--- src/rtl/chacha20_ks_scheduler.sv ---
// ChaCha20 keystream scheduler: arbitrates two requesters and sequences the cipher core block by block.
// Optional WAIT watchdog and sticky err are compiled in when CHACHA20_KS_TIMEOUT_EN is defined.
module chacha20_ks_scheduler #(
  parameter int MAX_BLOCKS  = 16,
  parameter int TIMEOUT_CYC = 64
) (
  input  logic         clk,
  input  logic         reset,
  input  logic [1:0]   req,
  input  logic [95:0]  req_nonce0,
  input  logic [95:0]  req_nonce1,
  input  logic [7:0]   req_blocks0,
  input  logic [7:0]   req_blocks1,
  output logic [1:0]   ack,
  output logic [1:0]   ks_valid,
  input  logic [1:0]   ks_ready,
  output logic [511:0] ks_data,
  output logic         ks_last,
  output logic         core_start,
  output logic [95:0]  core_nonce,
  output logic [31:0]  core_counter,
  input  logic [511:0] core_cipher,
  input  logic         core_done,
  output logic         busy,
  output logic         err,
  output logic [2:0]   fsm_state
);

  if (MAX_BLOCKS < 1 || MAX_BLOCKS > 255 || TIMEOUT_CYC < 1) begin : g_param_check
    $error("chacha20_ks_scheduler: MAX_BLOCKS must be 1..255 and TIMEOUT_CYC >= 1");
  end

  typedef enum logic [2:0] {
    S_IDLE  = 3'd0,
    S_ARB   = 3'd1,
    S_START = 3'd2,
    S_WAIT  = 3'd3,
    S_OUT   = 3'd4,
    S_ERR   = 3'd5
  } state_t;

  state_t       state;
  logic         prio;      // requester that wins a tie next time
  logic         owner;     // requester of the transfer in flight
  logic [7:0]   n_blk;
  logic [31:0]  blk_cnt;
  logic         winner;
  logic [7:0]   win_blocks;
  logic [7:0]   win_n;
  logic [95:0]  win_nonce;
  logic         is_last;

  assign fsm_state  = state;
  assign winner     = req[prio] ? prio : ~prio;
  assign win_blocks = winner ? req_blocks1 : req_blocks0;
  assign win_nonce  = winner ? req_nonce1 : req_nonce0;
  assign win_n      = (win_blocks > 8'(MAX_BLOCKS)) ? 8'(MAX_BLOCKS) : win_blocks;
  assign is_last    = (blk_cnt == (32'(n_blk) - 32'd1));

`ifdef CHACHA20_KS_TIMEOUT_EN
  logic        err_q;
  logic [31:0] wait_cnt;
  assign err = err_q;
`else
  assign err = 1'b0;
`endif

  // ks_valid/ks_ready: a block transfers on the cycle ks_valid[i] && ks_ready[i];
  // ks_valid, ks_data and ks_last hold unchanged until that cycle.
  always_ff @(posedge clk or posedge reset) begin
    if (reset) begin
      state        <= S_IDLE;
      prio         <= 1'b0;
      owner        <= 1'b0;
      n_blk        <= 8'd0;
      blk_cnt      <= 32'd0;
      ack          <= 2'b00;
      ks_valid     <= 2'b00;
      ks_data      <= '0;
      ks_last      <= 1'b0;
      core_start   <= 1'b0;
      core_nonce   <= '0;
      core_counter <= 32'd0;
      busy         <= 1'b0;
`ifdef CHACHA20_KS_TIMEOUT_EN
      err_q        <= 1'b0;
      wait_cnt     <= 32'd0;
`endif
    end else begin
      ack        <= 2'b00;
      core_start <= 1'b0;
      case (state)
        S_IDLE: begin
          if (|req) begin
            state <= S_ARB;
            busy  <= 1'b1;
          end
        end
        S_ARB: begin
          if (!(|req)) begin
            state <= S_IDLE;
            busy  <= 1'b0;
          end else begin
            ack     <= winner ? 2'b10 : 2'b01;
            owner   <= winner;
            prio    <= ~winner;
            n_blk   <= win_n;
            blk_cnt <= 32'd0;
            if (win_n == 8'd0) begin
              state <= S_IDLE;
              busy  <= 1'b0;
            end else begin
              state        <= S_START;
              core_start   <= 1'b1;
              core_nonce   <= win_nonce;
              core_counter <= 32'd0;
            end
          end
        end
        S_START: begin
          state <= S_WAIT;
`ifdef CHACHA20_KS_TIMEOUT_EN
          wait_cnt <= 32'd0;
`endif
        end
        S_WAIT: begin
          if (core_done) begin
            ks_data  <= core_cipher;
            ks_valid <= owner ? 2'b10 : 2'b01;
            ks_last  <= is_last;
            state    <= S_OUT;
          end
`ifdef CHACHA20_KS_TIMEOUT_EN
          else if (wait_cnt == 32'(TIMEOUT_CYC - 1)) begin
            state    <= S_ERR;
            err_q    <= 1'b1;
            ks_valid <= 2'b00;
          end else begin
            wait_cnt <= wait_cnt + 32'd1;
          end
`endif
        end
        S_OUT: begin
          if (ks_ready[owner]) begin
            ks_valid <= 2'b00;
            ks_last  <= 1'b0;
            if (ks_last) begin
              state <= S_IDLE;
              busy  <= 1'b0;
            end else begin
              blk_cnt      <= blk_cnt + 32'd1;
              core_counter <= blk_cnt + 32'd1;
              core_start   <= 1'b1;
              state        <= S_START;
            end
          end
        end
        // Terminal until reset; requests are deliberately not serviced.
        S_ERR: begin
          state    <= S_ERR;
          ks_valid <= 2'b00;
        end
        default: state <= S_IDLE;
      endcase
    end
  end

endmodule

--- config.mk ---
export PLATFORM = ihp-sg13g2
export DESIGN_NAME = chacha20_ks_scheduler
export DESIGN_NICKNAME = d
export VERILOG_FILES = /design/src/rtl/chacha20_ks_scheduler.sv
export SDC_FILE = /design/constraint.sdc
export NUM_CORES = 1
export LEC_CHECK = 0
export ABC_AREA = 1
export BUFFER_PORTS_ARGS = -buffer_cell sg13g2_buf_2
export CAP_MARGIN = 20
export CORE_AREA = 18 18 456 459
export DETAILED_ROUTE_END_ITERATION = 6
export DIE_AREA = 0 0 474 477
export PLACE_DENSITY_LB_ADDON = 0.12
export SLEW_MARGIN = 10
export SYNTH_ARGS = -nofsm -noshare
export SYNTH_HDL_FRONTEND = slang
export SYNTH_SLANG_ARGS = --single-unit
--- constraint.sdc ---
create_clock -name clk -period 20.4 [get_ports clk]
set_input_delay 6.12 -clock clk [delete_from_list [all_inputs] [get_ports clk]]
set_output_delay 6.12 -clock clk [all_outputs]
set_load 0.02 [all_outputs]
==> results of run 1 <==
==> state kept, by name (all words and copies together) (netlist names) <==
name,cells
ks_last,1
busy,1
ks_valid,2
core_start,1
core_counter,32
owner,1
fsm_state,3
prio,1
ack,2
blk_cnt,32
core_nonce,96
n_blk,5
ks_data,512
==> worst paths after layout <==
| kind | end | slack, ns |
|---|---|---|
| max | core_nonce[51] | 11.61 |
| min | ks_valid[1] | 0.29 |
| max reg2reg | core_nonce[51] | 17.23 |
| min reg2reg | ks_valid[1] | 0.29 |
| max in group asynchronous | ks_data[57] | 12.45 |
| min in group asynchronous | ks_data[430] | 6.14 |
==> metrics by stage <==
stage	std cells	hold WS, ns	power, mW	utilization
after global routing	3755	0.3003	6.050	0.3610
final	3755	0.2880	5.828	0.3610
after floorplan	2115	0.2723	3.816	-
after detailed placement	3638	0.2831	4.607	0.3340
after global placement	3638	0.2850	4.620	0.3340
after CTS	3753	0.2814	5.860	0.3610
==> logic make-up after synthesis <==
family	count (synthesis)	synth area share
compound gates	286	0.05126
buf+inv	224	0.03034
flops	689	0.6664
simple gates	397	0.06660
other cells	1	0.0001433
xor+xnor	5	0.001433
mux	513	0.1838
==> power breakdown <==
part,total (mW),internal (mW),switching (mW)
sequential,2.88,2.66,0.222
clock,1.25,0.811,0.432
combinational,1.70,0.719,0.979
==> metal layers <==
layer | global-route usage | routed length [um] | vias to the layer above
Metal5 | 0 | 79 | -
Metal4 | 0.0001271 | 1707 | 10
Metal3 | 0.1782 | 90590 | 217
Metal2 | 0.2494 | 100800 | 10660
Metal1 | - | - | 11130
==> final cells by class <==
class,count,area share
flip-flops and latches,689,0.4871
multi-input cells,1201,0.2215
repair buffers,1652,0.2090
clock buffers,114,0.07462
inverters,95,0.007462
diodes,2,0.0001571
tie cells,1,0.0001047
clock inverters,1,0.00007854
==> synthesized netlist by cell type <==
| cell type | count | share of area |
|---|---|---|
| nand2_1 | 72 | 0.010 |
| nand2b_2 | 1 | 0.00029 |
| nor2_2 | 3 | 0.00064 |
| dfrbpq_1 | 689 | 0.67 |
| tielo | 1 | 0.00014 |
| mux2_1 | 513 | 0.18 |
| nor2b_1 | 5 | 0.00090 |
| nor3_2 | 5 | 0.0016 |
| nand4_1 | 28 | 0.0060 |
| nor4_1 | 10 | 0.0021 |
| nand3_1 | 24 | 0.0043 |
| buf_4 | 4 | 0.0011 |
| buf_1 | 95 | 0.014 |
| a22oi_1 | 1 | 0.00021 |
| nor2_1 | 125 | 0.018 |
| inv_1 | 95 | 0.010 |
| nor3_1 | 14 | 0.0025 |
| xnor2_1 | 5 | 0.0014 |
| o21ai_1 | 170 | 0.030 |
| nand2b_1 | 105 | 0.019 |
| buf_2 | 30 | 0.0054 |
| a21oi_1 | 115 | 0.021 |
| nand3b_1 | 2 | 0.00050 |
| nand2_2 | 3 | 0.00064 |
==> worst max-delay path: cells and delay by family <==
kind / cells / cell delay (ns)
simple gates: 5 / 0.35
buf+inv: 14 / 2.24
compound gates: 3 / 0.29
==> results.sh, run 1 <==
export IMPL_yosysSeqAreaShare=0.6664
export IMPL_rsz0062_at_grt="no"
export IMPL_clock_skew_ns=0.008910
export IMPL_synth_fp_nets=2842
export IMPL_fillers=12110
export IMPL_outcome="complete, but fails checks"
export IMPL_vias=22010
export IMPL_report_final_slew_viol_count=0
export IMPL_drc=0
export IMPL_multi_input_area_um2=15350
export IMPL_syn_to_final_growth_pct=36.83
export IMPL_rr_startpoint="prio"
export IMPL_cts_buffers=104
export IMPL_worst_path_max_delay_cell="buf_1"
export IMPL_hold_class="reg2reg"
export IMPL_holdBufCountCts=0
export IMPL_yosys_register_bits=689
export IMPL_place_gp_congestion=0.6288
export IMPL_holdPathStages=2
export IMPL_violations="fanout limit"
export IMPL_taps=0
export IMPL_insertion_delay_ns=0.36
export IMPL_worstPathCellList="buf_2 > nand2b_1 > nand2_1 > buf_1 > buf_1 > o21ai_1 > inv_1 > nand3_1 > nor3_1 > a21oi_1 > buf_1 > buf_1 > buf_1 > buf_1 > buf_1 > buf_1 > buf_1 > buf_1 > buf_1 > buf_1 > nor2_1 > a21oi_1"
export IMPL_grt_pass1_wl_um=248900
export IMPL_vias_per_cell=5.863
export IMPL_rows=116
export IMPL_die_w_um=474
export IMPL_power_leakage_nw=8163
export IMPL_avgRoutedWirePerCell_um=51.46
export IMPL_nets=4471
export IMPL_ys_types=24
export IMPL_fin_crit_ns=8.789
export IMPL_wirelength_um=193200
export IMPL_cp_startpoint="req[1]"
export IMPL_final_cell_area_um2=69300
export IMPL_core_area_um2=191900
export IMPL_min_from="owner"
export IMPL_synth_warnings=1
export IMPL_final_cell_mix="buf_2 (1376), dfrbpq_1 (689), mux2_1 (513)"
export IMPL_path_max_fanout=8
export IMPL_ir_drop_v=0.001012
export IMPL_fin_tns_setup_ns=0
export IMPL_p_per_area_nw_per_um2=84.09
export IMPL_drv_fanout=1
export IMPL_crit_path_frequent_cell="buf_1"
export IMPL_io_buffers=1376
export IMPL_cts_setup_buffers=0
export IMPL_critPathCaptureType="flop"
export IMPL_clockBufferDepth=3
export IMPL_final_antenna_net_count=0
export IMPL_reg2reg_depth=22
export IMPL_crit_type="in2reg"
export IMPL_hold_viol=0
export IMPL_ctsHtreeMaxLevel=4
export IMPL_drive_above_1_share=0.4002
export IMPL_grt_max_degree=17
export IMPL_grt_pass1_vias=23840
export IMPL_syn_inst=2115
export IMPL_regArea_um2=33750
export IMPL_cp_arrival_ns=9.01
export IMPL_clk_pin_slew_ns=0.03
export IMPL_layout_commonest_cell="buf_2"
export IMPL_overflow=0
export IMPL_layout_worst_path_cycle_share=0.4308
export IMPL_drtPass1Iterations=5
export IMPL_dieArea_um2=226100
export IMPL_initial_core_util=0.2639
export IMPL_startpoint_type="input port"
export IMPL_drt_iter0_drc=1207
export IMPL_synthesis_area_um2=50650
export IMPL_cts_tree="done"
export IMPL_top_level_ports=1378
export IMPL_synth_area_per_cell_um2=23.95
export IMPL_antenna_found_initial=12
export IMPL_ctsResizeCount=0
export IMPL_finalSetupViolCount=0
export IMPL_maxCapViolations=0
export IMPL_dp_hpwl_um=167000
export IMPL_pre_cts_slack_ns=11.25
export IMPL_relSlewSlack=0.8036
export IMPL_tightest_slew_ns=0.4924
export IMPL_postPlaceCellArea_um2=64110
export IMPL_setup_slack_ns=11.61
export IMPL_track_usage=0.1055
export IMPL_numClockSinks=689
export IMPL_die_h_um=477
export IMPL_slowest_delay_ns=0.24
export IMPL_fmax_mhz=113.8
export IMPL_critPathRequiredTime_ns=20.62
export IMPL_clock_root_buffer="buf_16"
(Power assumes the default switching activity.)
==> inputs of run 2 (changes only) <==
==> constraint.sdc (replaced) <==
create_clock -name clk -period 9.05 [get_ports clk]
set_input_delay 2.715 -clock clk [delete_from_list [all_inputs] [get_ports clk]]
set_output_delay 2.715 -clock clk [all_outputs]
set_load 0.02 [all_outputs]
==> results.sh, run 2 (synthesis results as in run 1) <==
export IMPL_initial_core_util=0.2639
export IMPL_dp_hpwl_um=173000
export IMPL_regMostFlops="ks_data"
export IMPL_die_w_um=474
export IMPL_numClockSinks=689
export IMPL_setup_slack_ns=4.156
export IMPL_switching_share=0.2824
export IMPL_fin_tns_setup_ns=0
export IMPL_p_seq_frac=0.493
export IMPL_final_antenna_net_count=0
export IMPL_rsz0062_at_grt="no"
export IMPL_core_area_um2=191900
export IMPL_violations="fanout limit"
export IMPL_clock_skew_ns=0.02763
export IMPL_cp_arrival_ns=5.12
export IMPL_cts_buffers=104
export IMPL_hold_class="reg2reg"
export IMPL_finalSetupViolCount=0
export IMPL_top_regs="ks_data x512, core_nonce x96"
export IMPL_ctsHtreeMaxLevel=4
export IMPL_dieArea_um2=226100
export IMPL_drv_fanout=1
export IMPL_nets=4468
export IMPL_ir_drop_v=0.003044
export IMPL_place_gp_congestion=0.6400
export IMPL_final_cell_mix="buf_2 (1376), dfrbpq_1 (689), mux2_1 (513)"
export IMPL_track_usage=0.1092
export IMPL_overflow=0
export IMPL_startpoint_type="input port"
export IMPL_drive_above_1_share=0.4008
export IMPL_crit_type="in2reg"
export IMPL_taps=0
export IMPL_largest_reg_flops=512
export IMPL_avgRoutedWirePerCell_um=53.10
export IMPL_grt_pass1_vias=24250
export IMPL_power_internal_mw=9.436
export IMPL_layout_commonest_cell="buf_2"
export IMPL_fillers=12150
export IMPL_grt_pass1_wl_um=255600
export IMPL_pre_cts_slack_ns=3.699
export IMPL_final_cell_area_um2=69290
export IMPL_postPlaceCellArea_um2=64090
export IMPL_power_leakage_nw=8155
export IMPL_wirelength_um=199400
export IMPL_vias_per_cell=5.945
export IMPL_maxCapViolations=0
export IMPL_tightest_slew_ns=0.5004
export IMPL_die_h_um=477
export IMPL_path_max_fanout=8
export IMPL_holdBufCountCts=0
export IMPL_p_comb_frac=0.293
export IMPL_clockBufferDepth=3
export IMPL_layout_worst_path_cycle_share=0.5408
export IMPL_critPathRequiredTime_ns=9.28
export IMPL_drc=0
export IMPL_switchingPower_mw=3.716
export IMPL_hold_viol=0
export IMPL_grt_max_degree=17
export IMPL_clkPwrFrac=0.213
export IMPL_p_per_area_nw_per_um2=189.9
export IMPL_clock_root_buffer="buf_16"
export IMPL_cts_setup_buffers=0
export IMPL_drt_iter0_drc=1300
export IMPL_top_level_ports=1378
export IMPL_p_total_mw=13.16
export IMPL_ctsResizeCount=0
export IMPL_clk_pin_slew_ns=0.03
export IMPL_vias=22320
export IMPL_critPathCaptureType="flop"
export IMPL_outcome="complete, but fails checks"
export IMPL_rows=116
export IMPL_syn_to_final_growth_pct=36.81
export IMPL_report_final_slew_viol_count=0
export IMPL_drtPass1Iterations=5
export IMPL_insertion_delay_ns=0.37
export IMPL_fmax_mhz=204.3
export IMPL_cts_tree="done"
export IMPL_fin_crit_ns=4.894
export IMPL_antenna_found_initial=22
export IMPL_io_buffers=1376
export IMPL_relSlewSlack=0.8004
run 2: cell count changes in the layout (fill, tap and decap cells not counted), sizes merged:
| cell | before | now |
|---|---|---|
| antennanp | 2 | 4 |
| buf | 1766 | 1763 |
run 2: power groups by stage:
stage	registers (mW)	clock network (mW)	logic, mW
floorplan	7.24	0	1.25
global placement	6.52	0	3.93
detailed placement	6.52	0	3.89
CTS	6.50	2.82	3.90
global route	6.61	2.93	4.13
finish	6.49	2.81	3.86
run 2: final cells by class:
class	count	area [um2]	area share
clock buffers	114	5171	0.07463
flip-flops and latches	689	33750	0.4871
inverters	95	518.9	0.007489
clock inverters	1	5.443	0.00007855
repair buffers	1649	14460	0.2087
diodes	4	21.77	0.0003142
tie cells	1	7.258	0.0001047
multi-input cells	1201	15350	0.2215
run 2: path summary, 6_finish.rpt:
check | start | to | slack (ns) | cells after the start
setup reg to reg | fsm_state[0] | ks_data[13] | 6.36 | 13
min in group asynchronous | reset | ks_data[488] | 2.61 | 2
hold / removal | busy | busy | 0.29 | 2
hold reg to reg | busy | busy | 0.29 | 2
max in group asynchronous | reset | core_counter[19] | 4.61 | 9
setup / recovery | req[1] | core_nonce[53] | 4.16 | 18
run 2: stage by stage:
step / hold WS (ns) / instances / utilization
5_1_grt: 0.3096 / 3754 / 0.3610
3_3_place_gp: 0.2822 / 3635 / 0.3339
4_1_cts: 0.2900 / 3750 / 0.3609
3_5_place_dp: 0.2798 / 3635 / 0.3339
6_report: 0.2876 / 3754 / 0.3610
2_1_floorplan: 0.2723 / 2115 / -
run 2: worst max-delay path: stages:
cell	delay, ns
buf_2	0.06
nand2b_1	0.08
nand2_1	0.12
buf_1	0.18
nand2_1	0.07
o21ai_1	0.05
inv_1	0.07
nand3_1	0.04
nor3_1	0.05
a21oi_1	0.40
buf_1	0.24
buf_1	0.18
buf_1	0.19
buf_1	0.19
buf_1	0.20
buf_1	0.16
nor2_1	0.05
a21oi_1	0.06
run 2: metal layers:
metal | part of all wire | track usage | wire, um | up-vias
Metal5 | 0.0036 | 0.001337 | 726 | -
Metal4 | 0.013 | 0.001961 | 2537 | 28
Metal3 | 0.48 | 0.1874 | 94910 | 278
Metal2 | 0.51 | 0.2513 | 101200 | 10880
Metal1 | - | - | - | 11130
==> inputs of run 3 (changes only) <==
--- a/config.mk
+++ b/config.mk
@@ -8,9 +8,9 @@
 export ABC_AREA = 1
 export BUFFER_PORTS_ARGS = -buffer_cell sg13g2_buf_2
 export CAP_MARGIN = 20
-export CORE_AREA = 18 18 456 459
+export CORE_AREA = 18 18 449 452
 export DETAILED_ROUTE_END_ITERATION = 6
-export DIE_AREA = 0 0 474 477
+export DIE_AREA = 0 0 467 470
 export PLACE_DENSITY_LB_ADDON = 0.12
 export SLEW_MARGIN = 10
 export SYNTH_ARGS = -nofsm -noshare
==> constraint.sdc (replaced) <==
create_clock -name clk -period 4.4 [get_ports clk]
set_input_delay 1.32 -clock clk [delete_from_list [all_inputs] [get_ports clk]]
set_output_delay 1.32 -clock clk [all_outputs]
set_load 0.02 [all_outputs]
==> results.sh, run 3 (synthesis results as in run 1) <==
export IMPL_switchingPower_mw=7.570
export IMPL_critPathCaptureType="flop"
export IMPL_clock_root_buffer="buf_16"
export IMPL_place_gp_congestion=0.6449
export IMPL_ctsHtreeMaxLevel=4
export IMPL_cts_buffers=104
export IMPL_hold_viol=0
export IMPL_cts_tree="done"
export IMPL_drtPass1Iterations=5
export IMPL_clockBufferDepth=3
export IMPL_switching_share=0.2801
export IMPL_largest_reg_flops=512
export IMPL_dieArea_um2=219500
export IMPL_p_per_area_nw_per_um2=388.2
export IMPL_die_w_um=467
export IMPL_rows=114
export IMPL_clk_pin_slew_ns=0.03
export IMPL_ir_drop_v=0.005072
export IMPL_initial_core_util=0.2730
export IMPL_violations="fanout limit"
export IMPL_vias_per_cell=5.899
export IMPL_power_leakage_nw=7753
export IMPL_drive_above_1_share=0.4015
export IMPL_io_buffers=1376
export IMPL_top_level_ports=1378
export IMPL_wirelength_um=192900
export IMPL_core_area_um2=185500
export IMPL_top_regs="ks_data x512, core_nonce x96"
export IMPL_cp_arrival_ns=3.41
export IMPL_antenna_found_initial=13
export IMPL_clock_skew_ns=0.02370
export IMPL_pre_cts_slack_ns=0.8731
export IMPL_final_cell_mix="buf_2 (1384), dfrbpq_1 (689), mux2_1 (513)"
export IMPL_nets=4496
export IMPL_maxCapViolations=0
export IMPL_clkPwrFrac=0.213
export IMPL_regMostFlops="ks_data"
export IMPL_grt_pass1_vias=24110
export IMPL_final_antenna_net_count=0
export IMPL_track_usage=0.1089
export IMPL_critPathRequiredTime_ns=4.64
export IMPL_tightest_slew_ns=0.7715
export IMPL_path_max_fanout=8
export IMPL_p_comb_frac=0.295
export IMPL_layout_worst_path_cycle_share=0.7203
export IMPL_fin_tns_setup_ns=0
export IMPL_drc=0
export IMPL_vias=22320
export IMPL_ctsResizeCount=0
export IMPL_taps=0
export IMPL_finalSetupViolCount=0
export IMPL_power_internal_mw=19.45
export IMPL_grt_pass1_wl_um=248500
export IMPL_drt_iter0_drc=1215
export IMPL_startpoint_type="input port"
export IMPL_report_final_slew_viol_count=0
export IMPL_numClockSinks=689
export IMPL_dp_hpwl_um=166700
export IMPL_fillers=11570
export IMPL_overflow=0
export IMPL_grt_max_degree=17
export IMPL_p_total_mw=27.03
export IMPL_hold_class="reg2reg"
export IMPL_layout_commonest_cell="buf_2"
export IMPL_die_h_um=470
export IMPL_relSlewSlack=0.6923
export IMPL_outcome="complete, but fails checks"
export IMPL_rsz0062_at_grt="no"
export IMPL_setup_slack_ns=1.231
export IMPL_cts_setup_buffers=0
export IMPL_p_seq_frac=0.492
export IMPL_fmax_mhz=315.5
export IMPL_fin_crit_ns=3.169
export IMPL_avgRoutedWirePerCell_um=50.97
export IMPL_insertion_delay_ns=0.37
export IMPL_drv_fanout=1
export IMPL_syn_to_final_growth_pct=37.46
export IMPL_holdBufCountCts=0
export IMPL_crit_type="in2reg"
## run 3: cell types whose count changed in the layout (fill, tap and decap cells not counted)
cell | previous run | this run
buf_2 | 1376 | 1384
buf_1 | 273 | 287
inv_2 | 1 | 0
buf_8 | 0 | 5
buf_4 | 0 | 1
antennanp | 4 | 6
inv_8 | 0 | 1
## run 3: worst max-delay path: stages
cell and delay [ns]:
buf_2 0.06, nand2b_1 0.08, nand2_1 0.10, buf_1 0.19, buf_1 0.19, buf_1 0.20, buf_1 0.17, buf_1 0.15
buf_1 0.15, buf_1 0.19, buf_1 0.20, buf_1 0.20, nand2b_1 0.09, o21ai_1 0.05, a21oi_1 0.08
## run 3: per-layer routing
metal	GRT usage	routed length [um]	vias up
Metal2	0.2538	98620	10820
Metal1	-	-	11190
Metal5	0.0002632	192	-
Metal4	0.0005251	2782	8
Metal3	0.1864	91270	302
## run 3: area by class of cell
| class | instances | area, um2 | share of cell area |
|---|---|---|---|
| inverters | 95 | 529.8 | 0.007610 |
| clock inverters | 1 | 5.443 | 0.00007818 |
| tie cells | 1 | 7.258 | 0.0001042 |
| diodes | 6 | 32.66 | 0.0004691 |
| repair buffers | 1677 | 14770 | 0.2122 |
| multi-input cells | 1201 | 15350 | 0.2205 |
| flip-flops and latches | 689 | 33750 | 0.4848 |
| clock buffers | 114 | 5171 | 0.07427 |
## run 3: power groups by stage
stage               logic, mW  clock network, mW  registers, mW
floorplan                2.57                  0           14.7
global placement         8.08                  0           13.3
detailed placement       8.01                  0           13.4
CTS                      8.03               5.79           13.3
global route             8.50               6.03           13.5
finish                   7.98               5.76           13.3
## run 3: final timing paths
kind | start | to | slack (ns) | cells after the start
setup / recovery | req[1] | core_nonce[68] | 1.23 | 15
hold / removal | owner | ks_valid[1] | 0.29 | 2
setup reg to reg | fsm_state[2] | core_counter[27] | 1.79 | 15
hold reg to reg | owner | ks_valid[1] | 0.29 | 2
max in group asynchronous | reset | core_nonce[25] | 2.09 | 6
min in group asynchronous | reset | ks_data[414] | 1.30 | 3
## run 3: stage by stage
| stage | utilization | instances | cell area, um2 | hold slack, ns |
|---|---|---|---|---|
| CTS | 0.3751 | 3778 | 69590 | 0.2960 |
| finish | 0.3752 | 3784 | 69620 | 0.2917 |
| global route | 0.3752 | 3784 | 69620 | 0.3108 |
| global placement | 0.3472 | 3663 | 64410 | 0.2828 |
| detailed placement | 0.3472 | 3663 | 64410 | 0.2838 |
| floorplan | - | 2115 | 50660 | 0.2723 |
